[src/rtl/audio_pkg.sv]
// Shared constants and types for the I2S transmit path.
package audio_pkg;

  localparam int SAMPLE_BITS    = 16;
  localparam int MCLK_PER_FRAME = 256;
  localparam int BCLK_DIV       = 4;
  localparam int SLOT_BITS      = 32;

  // Width of the mclk-per-frame counter (8 bits for 256 mclk).
  localparam int CNT_BITS = $clog2(MCLK_PER_FRAME);

  typedef logic signed [SAMPLE_BITS-1:0] sample_t;

endpackage

[src/rtl/i2s_clkgen.sv]
// Frame timing: free-running mclk counter, registered bclk/lrclk and the
// end-of-frame load strobe.
module i2s_clkgen
  import audio_pkg::*;
(
  input  logic                mclk,
  input  logic                rst,
  output logic [CNT_BITS-1:0] c,
  output logic                bclk,
  output logic                lrclk,
  output logic                load
);

  localparam int                 DIV_BITS = $clog2(BCLK_DIV);
  localparam logic [CNT_BITS-1:0] LAST_C  = CNT_BITS'(MCLK_PER_FRAME - 1);

  // Frame counter: one step per mclk, wraps naturally at the end of a frame.
  always_ff @(posedge mclk or negedge rst) begin
    if (!rst) begin
      c <= '0;
    end else begin
      c <= c + CNT_BITS'(1);
    end
  end

  // Bit clock and word select, registered so they trail c by one mclk.
  always_ff @(posedge mclk or negedge rst) begin
    if (!rst) begin
      bclk  <= 1'b0;
      lrclk <= 1'b0;
    end else begin
      bclk  <= c[DIV_BITS-1];
      lrclk <= c[CNT_BITS-1];
    end
  end

  // Last mclk of the frame is when the next frame's samples are loaded.
  assign load = (c == LAST_C);

endmodule

[src/rtl/i2s_tx.sv]
// I2S transmitter: captures stereo samples, loads them once per frame and
// serialises them MSB-first, one bclk after the word-select change.
//
// Handshake: valid is a one-mclk qualifier for sample_l/sample_r with no
// ready; the block never backpressures and accepts every valid sample into
// its hold registers (latest wins). sample_req marks the load cycle so a
// source can align its next sample to the frame.
module i2s_tx #(
  parameter int SAMPLE_BITS   = audio_pkg::SAMPLE_BITS,
  parameter int UNDERRUN_BITS = 8
) (
  input  logic                     mclk,
  input  logic                     rst,
  input  logic [SAMPLE_BITS-1:0]   sample_l,
  input  logic [SAMPLE_BITS-1:0]   sample_r,
  input  logic                     valid,
  input  logic                     mute,
  output logic                     bclk,
  output logic                     lrclk,
  output logic                     sdata,
  output logic                     sample_req,
  output logic [UNDERRUN_BITS-1:0] underrun_cnt
);

  import audio_pkg::*;

  localparam int DIV_BITS  = $clog2(BCLK_DIV);
  localparam int SLOT_IDX  = $clog2(SLOT_BITS);
  localparam logic [SLOT_IDX-1:0]      LAST_DATA_SLOT = SLOT_IDX'(SAMPLE_BITS);
  localparam logic [UNDERRUN_BITS-1:0] UNDERRUN_MAX   = '1;

  logic [CNT_BITS-1:0]    c;
  logic                   load;
  logic [SLOT_IDX-1:0]    slot;
  logic [DIV_BITS-1:0]    phase;
  logic                   right;
  logic                   data_slot;
  logic                   shift_now;
  logic                   starved;
  logic                   fresh;
  logic                   sdata_next;
  logic [SAMPLE_BITS-1:0] hold_l, hold_r;
  logic [SAMPLE_BITS-1:0] shift_l, shift_r;
  logic [SAMPLE_BITS-1:0] next_l, next_r;

  i2s_clkgen u_clkgen (
    .mclk  (mclk),
    .rst   (rst),
    .c     (c),
    .bclk  (bclk),
    .lrclk (lrclk),
    .load  (load)
  );

  assign sample_req = load;

  // Slot decode: slot 0 is the I2S one-bit delay, slots 1..SAMPLE_BITS carry data.
  assign phase     = c[DIV_BITS-1:0];
  assign slot      = c[DIV_BITS +: SLOT_IDX];
  assign right     = c[CNT_BITS-1];
  assign data_slot = (slot != '0) && (slot <= LAST_DATA_SLOT);
  assign shift_now = data_slot && (phase == '1);

  // A load is starved when nothing arrived since the last load, counting this cycle.
  assign starved = !(fresh || valid);

  // Load values: mute forces silence, a same-cycle sample bypasses the hold.
  always_comb begin
    next_l = hold_l;
    next_r = hold_r;
    if (mute) begin
      next_l = '0;
      next_r = '0;
    end else if (valid) begin
      next_l = sample_l;
      next_r = sample_r;
    end
  end

  // Hold registers: keep the most recent valid sample pair.
  always_ff @(posedge mclk or negedge rst) begin
    if (!rst) begin
      hold_l <= '0;
      hold_r <= '0;
    end else if (valid) begin
      hold_l <= sample_l;
      hold_r <= sample_r;
    end
  end

  // Fresh flag: a sample has arrived since the last frame load.
  always_ff @(posedge mclk or negedge rst) begin
    if (!rst) begin
      fresh <= 1'b0;
    end else if (load) begin
      fresh <= 1'b0;
    end else if (valid) begin
      fresh <= 1'b1;
    end
  end

  // Underrun counter: saturating count of starved loads.
  always_ff @(posedge mclk or negedge rst) begin
    if (!rst) begin
      underrun_cnt <= '0;
    end else if (load && starved && (underrun_cnt != UNDERRUN_MAX)) begin
      underrun_cnt <= underrun_cnt + UNDERRUN_BITS'(1);
    end
  end

  // Shift registers: parallel load at the frame boundary, then shift one bit
  // per data slot of the active channel on the last mclk of the slot.
  always_ff @(posedge mclk or negedge rst) begin
    if (!rst) begin
      shift_l <= '0;
      shift_r <= '0;
    end else if (load) begin
      shift_l <= next_l;
      shift_r <= next_r;
    end else if (shift_now) begin
      if (right) begin
        shift_r <= shift_r << 1;
      end else begin
        shift_l <= shift_l << 1;
      end
    end
  end

  assign sdata_next = data_slot && (right ? shift_r[SAMPLE_BITS-1] : shift_l[SAMPLE_BITS-1]);

  // Serial data register, trailing c by one mclk like bclk and lrclk.
  always_ff @(posedge mclk or negedge rst) begin
    if (!rst) begin
      sdata <= 1'b0;
    end else begin
      sdata <= sdata_next;
    end
  end

endmodule
[config.mk]
export PLATFORM = asap7
export DESIGN_NAME = i2s_tx
export DESIGN_NICKNAME = d
export VERILOG_FILES = /design/src/rtl/audio_pkg.sv /design/src/rtl/i2s_clkgen.sv /design/src/rtl/i2s_tx.sv
export SDC_FILE = /design/constraint.sdc
export NUM_CORES = 1
export LEC_CHECK = 0
export ABC_AREA = 1
export BUFFER_PORTS_ARGS = -buffer_cell BUFx2_ASAP7_75t_R
export CORE_ASPECT_RATIO = 1.75
export CORE_MARGIN = 0.75
export CORE_UTILIZATION = 30
export CORNER = TC
export CTS_CLUSTER_SIZE = 20
export DETAILED_ROUTE_END_ITERATION = 6
export GPL_ROUTABILITY_DRIVEN = 0
export PLACE_DENSITY = 0.46
export SETUP_SLACK_MARGIN = 30.0
export SLEW_MARGIN = 10
export SYNTH_ARGS = -nofsm -noshare
export SYNTH_HDL_FRONTEND = slang
export SYNTH_HIERARCHICAL = 1
export SYNTH_MINIMUM_KEEP_SIZE = 0
export SYNTH_SLANG_ARGS = --single-unit
[constraint.sdc]
# times in ps, capacitances in fF
create_clock -name mclk -period 603 [get_ports mclk]
set_input_delay 30.15 -clock mclk [delete_from_list [all_inputs] [get_ports mclk]]
set_output_delay 30.15 -clock mclk [all_outputs]
set_load 5 [all_outputs]
== Word level (Yosys, flattened, before mapping) ==
Cells that the tools add are included.
Word-level totals
  bits in registers: 84
  latch bits: 0
  memory bits (writable): 0
  bits in read-only memories: 0
  input bits: 36
  output and inout bits: 12
  logic and storage cells: 43
  memories kept: 0
Operators by class
  add/sub/neg operators: 2
  $mul: 0
  div/mod/pow operators: 0
  magnitude comparators: 1
  equality and inequality tests: 4
  shift-type cells: 0
  muxes and demuxes: 13
  bitwise operators: 0
  reduce and logical (&&, ||, !) cells: 13
Operator list (number)
  $mux 16: 10
  $add 8x1->8 const B: 2
  $eq 8x8->1 const B: 1
  $ne 8x8->1 const B: 1
  $reduce_bool 2->1: 3
  $le 5x5->1 const B: 1
  $logic_and 1x1->1: 5
  $reduce_bool 5->1: 1
  $reduce_and 2->1: 2
  $mux 1: 3
  $eq 2x2->1 const B: 1
  $ne 2x2->1 const B: 1
  $logic_not 1->1: 1
  $logic_or 1x1->1: 1

== Logic depth before layout (Yosys ltp) ==
Gate-level depths: netlist of the first run.
  word-level depth: 5
  mapped depth: 9
  depth with buffers taken out: 8

== Cells and area by module ==
The synthesis of the first run kept the hierarchy.
Modules (own cells, without submodules)
  i2s_tx: times used 1, cells each 379, area an instance 56.483 um^2, sequential area each 28.052 um^2
  i2s_clkgen: times used 1, cells each 40, area an instance 7.100 um^2, sequential area each 3.791 um^2

== Worst setup path after synthesis of the first run ==
OpenSTA, ideal clock, no wires.
  path kind: reg-to-reg
  start point: reg u_clkgen.c[4]
  end point: reg underrun_cnt[2]
  library setup time: 28.6 ps
  arrival time: 298.1 ps
  required time: 574.4 ps
  setup slack: 276.3 ps
  stages on the path, launching flop included: 10
  path buffers: 1
  period minus slack after synthesis: 326.7 ps
  path through: DFFASRHQNx1 -> NOR2x1 -> NAND2x1 -> NOR3x2 -> INVx2 -> OR3x1 -> AOI21x1 -> BUFx6f -> NAND2x1 -> OAI21x1
On the way
  cells in the longest elaborated chain, start to end: 3
Ends and longest elaborated chain
  from (decl): line i2s_clkgen.sv:8  | output logic [CNT_BITS-1:0] c,
  from (signal assigned): line i2s_clkgen.sv:22  | c <= c + CNT_BITS'(1);
  $eq 8x8->1: line i2s_clkgen.sv:38  | assign load = (c == LAST_C);
  net sample_req: line i2s_tx.sv:21  | output logic sample_req,
  $logic_and 1x1->1 (2 in series): line i2s_tx.sv:106  | end else if (load && starved && (underrun_cnt != UNDERRUN_MAX)) begin
  to (signal assigned): line i2s_tx.sv:107  | underrun_cnt <= underrun_cnt + UNDERRUN_BITS'(1);
  to (decl): line i2s_tx.sv:22  | output logic [UNDERRUN_BITS-1:0] underrun_cnt
The timed path passes the listed nets, and every way through them passes these cells.
A chain may end at the register's enable or synchronous reset.

== Final worst setup path of the first run ==
  start point: reg u_clkgen.c[0]
  end point: reg shift_l[12]
On the way
  cells in the longest elaborated chain, start to end: 4
  elaborated cells on any way between the ends: 7
  classes of those cells: eq/ne (3); mux (1); reduce/logical (3)
Ends and longest elaborated chain
  branches (longest 4 deep; another with $eq 8x8->1)
  to (signal assigned): line i2s_tx.sv:118  | shift_l <= next_l;
  to (signal assigned): line i2s_tx.sv:124  | shift_l <= shift_l << 1;
  to (decl): line i2s_tx.sv:43  | logic [SAMPLE_BITS-1:0] shift_l, shift_r;
Parallel ways; which one is timed is not known.

==> impl_metrics.py, run 1 <==
metrics = {
    "clocking": {
        "insertion_delay_ps": 66,
        "numCtsBuffers": 9,
        "cts_tree": "built",
        "cts.sinks": 84,
        "htree_levels": 3,
        "clk_pin_slew_ps": 26,
        "cts-root-buf": "BUFx4",
        "cts_setup_buffers": 0,
        "cts_buffer_depth": 2,
    },
    "routing": {
        "m2Wirelength_um": 435,
        "antenna_left": 0,
        "top_layer_used": "M5",
        "drt_wl_total_um": 1093,
        "vias_per_cell": 5.300,
        "m4_length_um": 47,
        "route.vias.total": 3996,
        "wire_per_inst_um": 1.450,
        "drc": 0,
        "wl_m3_um": 577,
        "first_pass_iters": 2,
        "drt-initial-drc-count": 90,
    },
    "critical_path": {
        "path_cells": "NOR2x2 > NAND2x2 > NOR3x2 > INVx2 > NOR2x1 > AO22x1 > NAND2x1 > NAND2x2",
        "cpMostUsedCell": "NAND2x2",
        "crit_path_end_kind": "register",
        "crit_path_start_kind": "register",
        "cp.required_ps": 663,
        "crit_path_max_fanout": 35,
        "crit_slowest_cell": "NOR2x1",
        "cp.arrival_ps": 496,
        "critical_path_class": "register to register",
        "critical_path.max_stage_delay_ps": 105,
        "cp_num_buf_inv": 1,
        "critical_path.top_delay_family": "simple AND/OR/NAND/NOR gates",
    },
    "synthesis": {
        "syn_area_per_cell_um2": 0.1517,
        "yosys_warnings": 33,
        "seq_area_frac_synth_pct": 50.08,
        "ys_types": 26,
        "syn_area_um2": 63.58,
        "postSynthCellCount": 419,
        "ys_ff_latch": 84,
    },
    "timing": {
        "finalHoldViolations": 0,
        "rsz0062_at_grt": "no",
        "finalClockSkew_ps": 4.499,
        "setup_violations": 0,
        "period_share_pct": 72.33,
        "drv_slew": 0,
        "fin_ws_ps": 166.8,
        "setup_tns_ps": 0,
        "min_period_ps": 436.2,
        "slew_headroom_pct": 40.34,
        "hold_ws_ps": 3.068,
        "worst_slew_pin_slew_ps": 190.9,
        "max_freq_ghz": 2.293,
    },
    "global_routing": {
        "grt_max_degree": 41,
        "grt-ovfl-total": 0,
        "grt_usage_pct": 5.531,
        "grt_pass1_wl_um": 1835,
        "first_global_vias": 3970,
    },
    "cells_and_area": {
        "final_util_pct": 37.68,
        "finalNetCount": 643,
        "drive_above_1_share_pct": 29.74,
        "seq_area_um2": 31.84,
        "final_cell_area_um2": 79.18,
        "fill_cells": 1070,
        "fin_cells": 754,
        "syn_to_final_growth_pct": 24.54,
        "antenna_cells": 0,
        "multi_input_area_um2": 26.99,
    },
    "floorplanning": {
        "rows": 71,
        "initial_utilization_pct": 30.26,
        "dieArea_um2": 259.6,
        "die_h_um": 20.76,
        "io_pins": 48,
        "dieWidth_um": 12.51,
        "core_um2": 210.1,
    },
    "placement": {
        "dp.cells": 674,
        "place_ws_ps": 168.7,
        "hpwl_um": 748.4,
        "numPortBuffers": 47,
        "placed_cell_area_um2": 72.93,
    },
    "power_and_ir_drop": {
        "p_per_area_nw_per_um2": 3380,
        "power.leakage_nw": 53.92,
        "total_power_uw": 267.6,
        "vdd_drop_max_uv": 1055,
    },
    "flow_run": {
        "maxCapViolations": 0,
    },
    "status": {
        "status": "finished, final reports clean",
    },
    "worst_hold_path": {
        "hold_class": "primary input to register",
    },
}
==> placed cells by master (no fill, tap or decap), drive strengths merged <==
master,instances
BUF,126
INV,62
NOR2,44
AO21,37
AO22,30
NAND2,102
OAI21,9
DFFASRHQN,84
XOR2,11
OA21,3
TIEHI,84
NAND3,4
OR2,1
NOR3,2
AND3,1
OR3,1
AOI21,6
AND2,5
==> state kept, by name, indices dropped and copies added, names as in the netlist <==
register        flops
hold_l             16
shift_l            16
shift_r            16
fresh               1
u_clkgen/c          8
sdata               1
u_clkgen/bclk       1
u_clkgen/lrclk      1
underrun_cnt        8
hold_r             16
==> synth_stat cells <==
| library cell | instances | share of area (%) |
|---|---|---|
| DFFASRHQNx1 | 84 | 50 |
| NAND2x1 | 83 | 11 |
| INVx1 | 53 | 3.6 |
| NOR2x1 | 39 | 5.4 |
| AO21x1 | 35 | 4.8 |
| AO22x1 | 30 | 6.2 |
| NAND2x2 | 19 | 4.4 |
| XOR2x2 | 11 | 2.8 |
| OAI21x1 | 9 | 1.7 |
| BUFx2 | 7 | 0.80 |
| AOI21x1 | 6 | 1.1 |
| BUFx6f | 6 | 1.4 |
| INVx2 | 6 | 0.55 |
| AND2x2 | 5 | 0.69 |
| NOR2x2 | 5 | 1.1 |
| BUFx3 | 4 | 0.55 |
| NAND3x1 | 4 | 1.0 |
| OA21x2 | 3 | 0.48 |
| AO21x2 | 2 | 0.32 |
| TIEHIx1 | 2 | 0.14 |
| AND3x1 | 1 | 0.14 |
| BUFx12f | 1 | 0.41 |
| NOR3x1 | 1 | 0.25 |
| NOR3x2 | 1 | 0.46 |
| OR2x2 | 1 | 0.14 |
| OR3x1 | 1 | 0.14 |
==> routing by layer <==
| metal | vias to the layer above | global-route usage, % |
|---|---|---|
| M2 | 2258 | 11.93 |
| M7 | - | 0 |
| M4 | 35 | 1.496 |
| M3 | 108 | 11.53 |
| M1 | 1595 | - |
| M5 | 0 | 2.005 |
| M6 | 0 | 0 |
==> cell type report <==
cell class	instances	share of cell area, %
Sequential cell	84	40.21
Multi-Input combinational cell	256	34.08
Timing Repair Buffer	113	10.46
Tap cell	142	5.229
Tie cell	84	4.640
Inverter	59	3.370
Clock buffer	13	1.694
Clock inverter	3	0.3130
==> worst reg2reg max path, stage by stage, from the launching register on <==
cell and delay [ps]:
DFFASRHQNx1 80, NOR2x2 34, NAND2x2 28, NOR3x2 26
INVx2 60, NOR2x1 108, AO22x1 64, NAND2x1 21
NAND2x2 12
==> where the power goes <==
group          switching, mW  total [mW]  internal, mW
Sequential           0.00351       0.133         0.130
Combinational         0.0201      0.0367        0.0166
Clock                 0.0566      0.0976        0.0410
Total                 0.0801       0.268         0.187
==> cell families after synthesis <==
family | Yosys count | synth area share [%]
AND/OR/NAND/NOR | 160 | 25.11
AO/OA/AOI/OAI | 85 | 14.56
flip-flops | 84 | 50.08
buffers and inverters | 77 | 7.338
XOR/XNOR | 11 | 2.775
other | 2 | 0.1376
==> worst paths after layout <==
kind,start,end,slack [ps],cells after the start
setup / recovery,u_clkgen/c[0],shift_l[12],167,8
hold / removal,sample_l[9],hold_l[9],3,3
setup reg to reg,u_clkgen/c[0],shift_l[12],167,8
hold reg to reg,underrun_cnt[4],underrun_cnt[4],59,1
max in group asynchronous,rst,shift_l[6],465,4
min in group asynchronous,rst,shift_r[9],11,3
==> timing repair <==
action	4_1_cts	5_1_grt
hold buffers	51	13
hold endpoints to repair	76	13
endpoints found under the setup margin	0	0
gates resized for setup	0	0
No activity file was read; power rests on OpenSTA's default activity.
==> inputs of run 2 (changes only) <==
--- a/config.mk
+++ b/config.mk
@@ -14,7 +14,7 @@
 export CTS_CLUSTER_SIZE = 20
 export DETAILED_ROUTE_END_ITERATION = 6
 export GPL_ROUTABILITY_DRIVEN = 0
-export PLACE_DENSITY = 0.46
+export PLACE_DENSITY = 0.48
 export SETUP_SLACK_MARGIN = 30.0
 export SLEW_MARGIN = 10
 export SYNTH_ARGS = -nofsm -noshare
==> constraint.sdc (replaced) <==
# times in ps, capacitances in fF
create_clock -name mclk -period 371 [get_ports mclk]
set_input_delay 18.55 -clock mclk [delete_from_list [all_inputs] [get_ports mclk]]
set_output_delay 18.55 -clock mclk [all_outputs]
set_load 5 [all_outputs]
==> impl_metrics.py, run 2 (same netlist as run 1, synthesis figures left out) <==
metrics = {
    "power_and_ir_drop": {
        "p_int_uw": 309.9,
        "vdd_drop_max_uv": 2188,
        "total_power_uw": 445.3,
        "clkPwrFrac_pct": 37.3,
        "p_per_area_nw_per_um2": 5418,
        "power.leakage_nw": 59.86,
        "switching_share_pct": 30.39,
        "comb_power_share_pct": 14.0,
        "p_seq_share_pct": 48.7,
        "p_switching_uw": 135.3,
    },
    "cells_and_area": {
        "syn_to_final_growth_pct": 29.26,
        "finalNetCount": 673,
        "fill_cells": 1065,
        "drive_above_1_share_pct": 33.02,
        "seq_area_um2": 31.84,
        "final_common_cell": "BUFx2",
        "final_cell_area_um2": 82.19,
        "multi_input_area_um2": 26.99,
        "layout_common_cells": "BUFx2, DFFASRHQNx1, TIEHIx1",
        "antenna_cells": 0,
    },
    "routing": {
        "drc": 0,
        "wire_per_inst_um": 1.452,
        "antenna_left": 0,
        "drt-initial-drc-count": 55,
        "m2Wirelength_um": 422,
        "vias_per_cell": 5.212,
        "first_pass_iters": 3,
        "m4_length_um": 42,
        "route.vias.total": 4086,
        "wl_m3_um": 638,
        "drt_wl_total_um": 1138,
    },
    "critical_path": {
        "crit_path_start_kind": "register",
        "crit_slowest_cell": "DFFASRHQNx1",
        "cp.depth": 9,
        "crit_path_max_fanout": 18,
        "regToRegEndpoint": "underrun_cnt[6]",
        "worstSetupStartpoint": "u_clkgen/c[0]",
        "reg2reg_slack_ps": 50,
        "cp.arrival_ps": 369,
        "rr_startpoint": "u_clkgen/c[0]",
        "endpoint": "underrun_cnt[6]",
        "crit_path_end_kind": "register",
        "critical_path_class": "register to register",
        "path_cells": "NOR2x2 > NAND2x2 > NOR3x2 > INVx4 > OR3x1 > AOI21x1 > BUFx4f > OAI21x1 > NAND2x1",
        "cp_num_buf_inv": 2,
        "critical_path.max_stage_delay_ps": 73,
        "critical_path.top_delay_family": "simple AND/OR/NAND/NOR gates",
        "r2r_cells": 9,
        "cp.required_ps": 419,
    },
    "timing": {
        "period_share_pct": 86.40,
        "finalClockSkew_ps": 4.878,
        "finalHoldViolations": 0,
        "drv_slew": 0,
        "rsz0062_at_grt": "no",
        "setup_violations": 0,
        "min_period_ps": 320.5,
        "setup_tns_ps": 0,
        "max_freq_ghz": 3.120,
        "worst_slew_pin_slew_ps": 196.1,
        "slew_headroom_pct": 38.73,
    },
    "global_routing": {
        "grt-ovfl-total": 0,
        "grt_pass1_wl_um": 1914,
        "grt_max_degree": 41,
        "first_global_vias": 4205,
        "grt_usage_pct": 5.838,
    },
    "clocking": {
        "cts.sinks": 84,
        "htree_levels": 3,
        "cts_buffer_depth": 2,
        "cts_tree": "built",
        "cts-root-buf": "BUFx4",
        "insertion_delay_ps": 67,
        "numCtsBuffers": 9,
        "clk_pin_slew_ps": 28,
    },
    "placement": {
        "numPortBuffers": 47,
        "placed_cell_area_um2": 73.98,
        "hpwl_um": 804.6,
    },
    "floorplanning": {
        "die_h_um": 20.76,
        "dieWidth_um": 12.51,
        "core_um2": 210.1,
        "rows": 71,
        "io_pins": 48,
        "initial_utilization_pct": 30.26,
        "dieArea_um2": 259.6,
    },
    "worst_hold_path": {
        "whs_path_depth": 4,
        "hold_class": "primary input to register",
    },
    "flow_run": {
        "maxCapViolations": 0,
    },
    "status": {
        "status": "finished, final reports clean",
    },
}
## run 2: changes by cell type in the layout (fill, tap and decap cells not counted), sizes merged
cell / delta
BUF: +28
INV: +2
## run 2: stage by stage
| step | util [%] | setup WS [ps] | hold slack (ps) | std cells |
|---|---|---|---|---|
| 3_3_place_gp | 35.20 | 12.94 | 40.21 | 684 |
| 6_report | 39.11 | 50.46 | 4.389 | 784 |
| 5_1_grt | 39.11 | 33.87 | 0.2726 | 784 |
| 2_1_floorplan | - | 44.26 | -2.613 | 501 |
| 3_5_place_dp | 35.20 | 8.048 | 41.91 | 684 |
| 4_1_cts | 38.83 | 31.46 | 1.095 | 777 |
## run 2: worst min-delay path by stage
stage | start | to | slack, ps
2_1_floorplan | rst | fresh | -3
3_3_place_gp | rst | hold_r[12] | 40
3_5_place_dp | rst | hold_r[12] | 42
4_1_cts | sample_l[1] | hold_l[1] | 1
5_1_grt | sample_r[6] | hold_r[6] | 0.3
6_report | sample_r[5] | hold_r[5] | 4
## run 2: cell type report
class	count	share of cell area, %
Inverter	59	3.282
Timing Repair Buffer	143	13.55
Tap cell	142	5.038
Clock buffer	11	1.579
Tie cell	84	4.470
Clock inverter	5	0.4967
Sequential cell	84	38.74
Multi-Input combinational cell	256	32.84
## run 2: power by group through the flow
stage	Combinational [mW]	Sequential [mW]	Clock [mW]
final	0.0623	0.217	0.166
after global routing	0.0665	0.217	0.180
after CTS	0.0618	0.217	0.171
after detailed placement	0.0498	0.223	0
after global placement	0.0495	0.223	0
after floorplan	0.0340	0.223	0
## run 2: worst min-delay path, cell delays in order
cell and delay, ps:
BUFx2 15, BUFx2 17, BUFx2 17, AO21x1 21
## run 2: what timing repair did
| item | 4_1_cts | 5_1_grt |
|---|---|---|
| hold buffers | 68 | 6 |
| setup buffers | 9 | 1 |
| setup endpoints to repair | 37 | 7 |
| resized for setup | 0 | 3 |
| endpoints found under the hold margin | 72 | 6 |
| gates cloned | 0 | 0 |
## run 2: per-layer routing
layer / part of all wire [%] / track usage (%) / vias to the layer above
M5: 3.1 / 2.328 / 0
M2: 37 / 11.46 / 2286
M3: 56 / 13.04 / 102
M4: 3.7 / 1.370 / 43
M6: 0 / 0 / 0
M1: - / - / 1655
M7: 0 / 0 / -
==> inputs of run 3 (changes only) <==
--- a/config.mk
+++ b/config.mk
@@ -5,12 +5,12 @@
 export SDC_FILE = /design/constraint.sdc
 export NUM_CORES = 1
 export LEC_CHECK = 0
-export ABC_AREA = 1
 export BUFFER_PORTS_ARGS = -buffer_cell BUFx2_ASAP7_75t_R
 export CORE_ASPECT_RATIO = 1.75
 export CORE_MARGIN = 0.75
 export CORE_UTILIZATION = 30
 export CORNER = TC
+export CTS_BUF_LIST = BUFx16f_ASAP7_75t_R
 export CTS_CLUSTER_SIZE = 20
 export DETAILED_ROUTE_END_ITERATION = 6
 export GPL_ROUTABILITY_DRIVEN = 0
==> impl_metrics.py, run 3 <==
metrics = {
    "status": {
        "status": "finished, final reports clean",
    },
    "critical_path": {
        "crit_path_max_fanout": 32,
        "cp.arrival_ps": 364,
        "critical_path_class": "register to register",
        "endpoint": "underrun_cnt[2]",
        "r2r_cells": 8,
        "crit_path_start_kind": "register",
        "crit_path_end_kind": "register",
        "reg2reg_slack_ps": 36,
        "worstSetupStartpoint": "u_clkgen/c[1]",
        "rr_startpoint": "u_clkgen/c[1]",
        "regToRegEndpoint": "underrun_cnt[2]",
        "cp.required_ps": 400,
    },
    "clocking": {
        "htree_levels": 3,
        "clk_pin_slew_ps": 11,
        "insertion_delay_ps": 49,
        "cts_buffer_depth": 2,
        "cts.sinks": 84,
        "cts-root-buf": "BUFx16f",
        "numCtsBuffers": 9,
        "cts_tree": "built",
    },
    "routing": {
        "antenna_left": 0,
        "vias_per_cell": 5.974,
        "top_layer_used": "M5",
        "wl_m3_um": 695,
        "m4_length_um": 49,
        "drt_wl_total_um": 1259,
        "route.vias.total": 4098,
        "wire_per_inst_um": 1.835,
        "drc": 0,
        "drt-initial-drc-count": 45,
        "first_pass_iters": 3,
        "m2Wirelength_um": 470,
    },
    "floorplanning": {
        "dieWidth_um": 12.49,
        "die_h_um": 20.74,
        "dieArea_um2": 259.1,
        "rows": 71,
        "initial_utilization_pct": 30.19,
        "io_pins": 48,
        "core_um2": 210.1,
    },
    "timing": {
        "period_share_pct": 90.37,
        "finalHoldViolations": 0,
        "max_freq_ghz": 2.983,
        "worst_slew_pin_slew_ps": 199.9,
        "rsz0062_at_grt": "no",
        "finalClockSkew_ps": 3.840,
        "min_period_ps": 335.3,
        "setup_violations": 0,
        "hold_ws_ps": 0.3817,
        "drv_slew": 0,
        "slew_headroom_pct": 37.54,
    },
    "synthesis": {
        "synth_largest_area_cell": "DFFASRHQNx1",
        "async_flop_share_pct": 100.0,
        "ys_ff_latch": 84,
        "synth.area.top_cells": "DFFASRHQNx1, AO211x2, OA21x2",
        "ys_types": 27,
        "synth_ff_type": "DFFASRHQNx1",
        "synth_top_area_share_pct": 50.18,
        "syn_area_per_cell_um2": 0.1594,
        "seq_area_frac_synth_pct": 50.18,
        "yosysMostFrequentCell": "DFFASRHQNx1",
        "syn_area_um2": 63.45,
        "postSynthCellCount": 398,
        "yosys_warnings": 33,
        "synthTopCellsByCount": "DFFASRHQNx1, INVx1, OA21x2",
    },
    "cells_and_area": {
        "multi_input_area_um2": 27.13,
        "fill_cells": 1036,
        "syn_to_final_growth_pct": 24.40,
        "finalNetCount": 575,
        "final_util_pct": 37.56,
        "layout_common_cells": "DFFASRHQNx1, TIEHIx1, INVx1",
        "antenna_cells": 0,
        "drive_above_1_share_pct": 41.91,
        "seq_area_um2": 31.84,
    },
    "placement": {
        "hpwl_um": 884.4,
        "numPortBuffers": 47,
    },
    "global_routing": {
        "grt_max_degree": 53,
        "grt_pass1_wl_um": 2012,
        "grt-ovfl-total": 0,
        "first_global_vias": 4045,
        "grt_usage_pct": 6.220,
    },
    "worst_hold_path": {
        "hold_class": "primary input to asynchronous set/reset pin",
    },
    "power_and_ir_drop": {
        "vdd_drop_max_uv": 2853,
        "p_per_area_nw_per_um2": 6878,
        "power.leakage_nw": 60.98,
        "total_power_uw": 542.9,
    },
    "flow_run": {
        "maxCapViolations": 0,
    },
}
==> run 3: cells by family after synthesis <==
group	synth area share (%)
AO/OA/AOI/OAI	24.82
AND/OR/NAND/NOR	15.53
flip-flops	50.18
buffers and inverters	7.008
XOR/XNOR	2.321
other	0.1379
==> run 3: worst min-delay path by stage <==
stage / endpoint / slack, ps / cells after the start
6_report: hold_r[6] / 0.4 / 2
3_3_place_gp: hold_l[9] / 47 / 2
4_1_cts: shift_r[0] / 9 / 3
2_1_floorplan: fresh / -3 / 0
3_5_place_dp: hold_l[9] / 47 / 2
5_1_grt: hold_r[6] / 6 / 2
==> run 3: timing repair <==
item	4_1_cts	5_1_grt
gates resized for setup	1	0
pin swaps	2	1
setup buffers	4	2
hold buffers	6	0
hold endpoints to repair	8	0
setup endpoints to repair	20	1
==> run 3: per-layer routing <==
metal  track usage, %  vias to the layer above
M5              2.512                        0
M1                  -                     1532
M2              12.90                     2389
M3              13.39                      133
M6                  0                        0
M4              1.402                       44
M7                  0                        -
==> run 3: critical path, stage by stage, from the launching register on <==
cell and delay [ps]:
DFFASRHQNx1 60, OR4x2 51, OR4x2 53, NOR2x2 20
INVx4 10, BUFx10 30, OR4x2 47, OA21x2 27
AOI21x1 12
==> run 3: final cells by class <==
type,count,area share [%]
tap,142,5.246
sequential,84,40.34
multi-input combinational,229,34.37
inverter,57,3.232
timing repair buffer,74,7.832
tie,84,4.655
clock buffer,9,3.657
clock inverter,7,0.6649
==> run 3: metrics by stage <==
stage	setup WS, ps	std cells	instance area [µm²]	TNS, ps
floorplan	-8.106	480	67.24	-8.106
global placement	6.945	658	74.45	0
detailed placement	3.911	658	74.45	0
CTS	35.35	684	78.76	0
global route	30.90	686	78.94	0
finish	35.71	686	78.94	0
==> run 3: where the power goes <==
part	switching [mW]	internal, mW	leakage [nW]
Combinational	0.0281	0.0216	41.9
Sequential	0.00463	0.197	13.9
Clock	0.118	0.173	5.17
Total	0.151	0.392	61.0
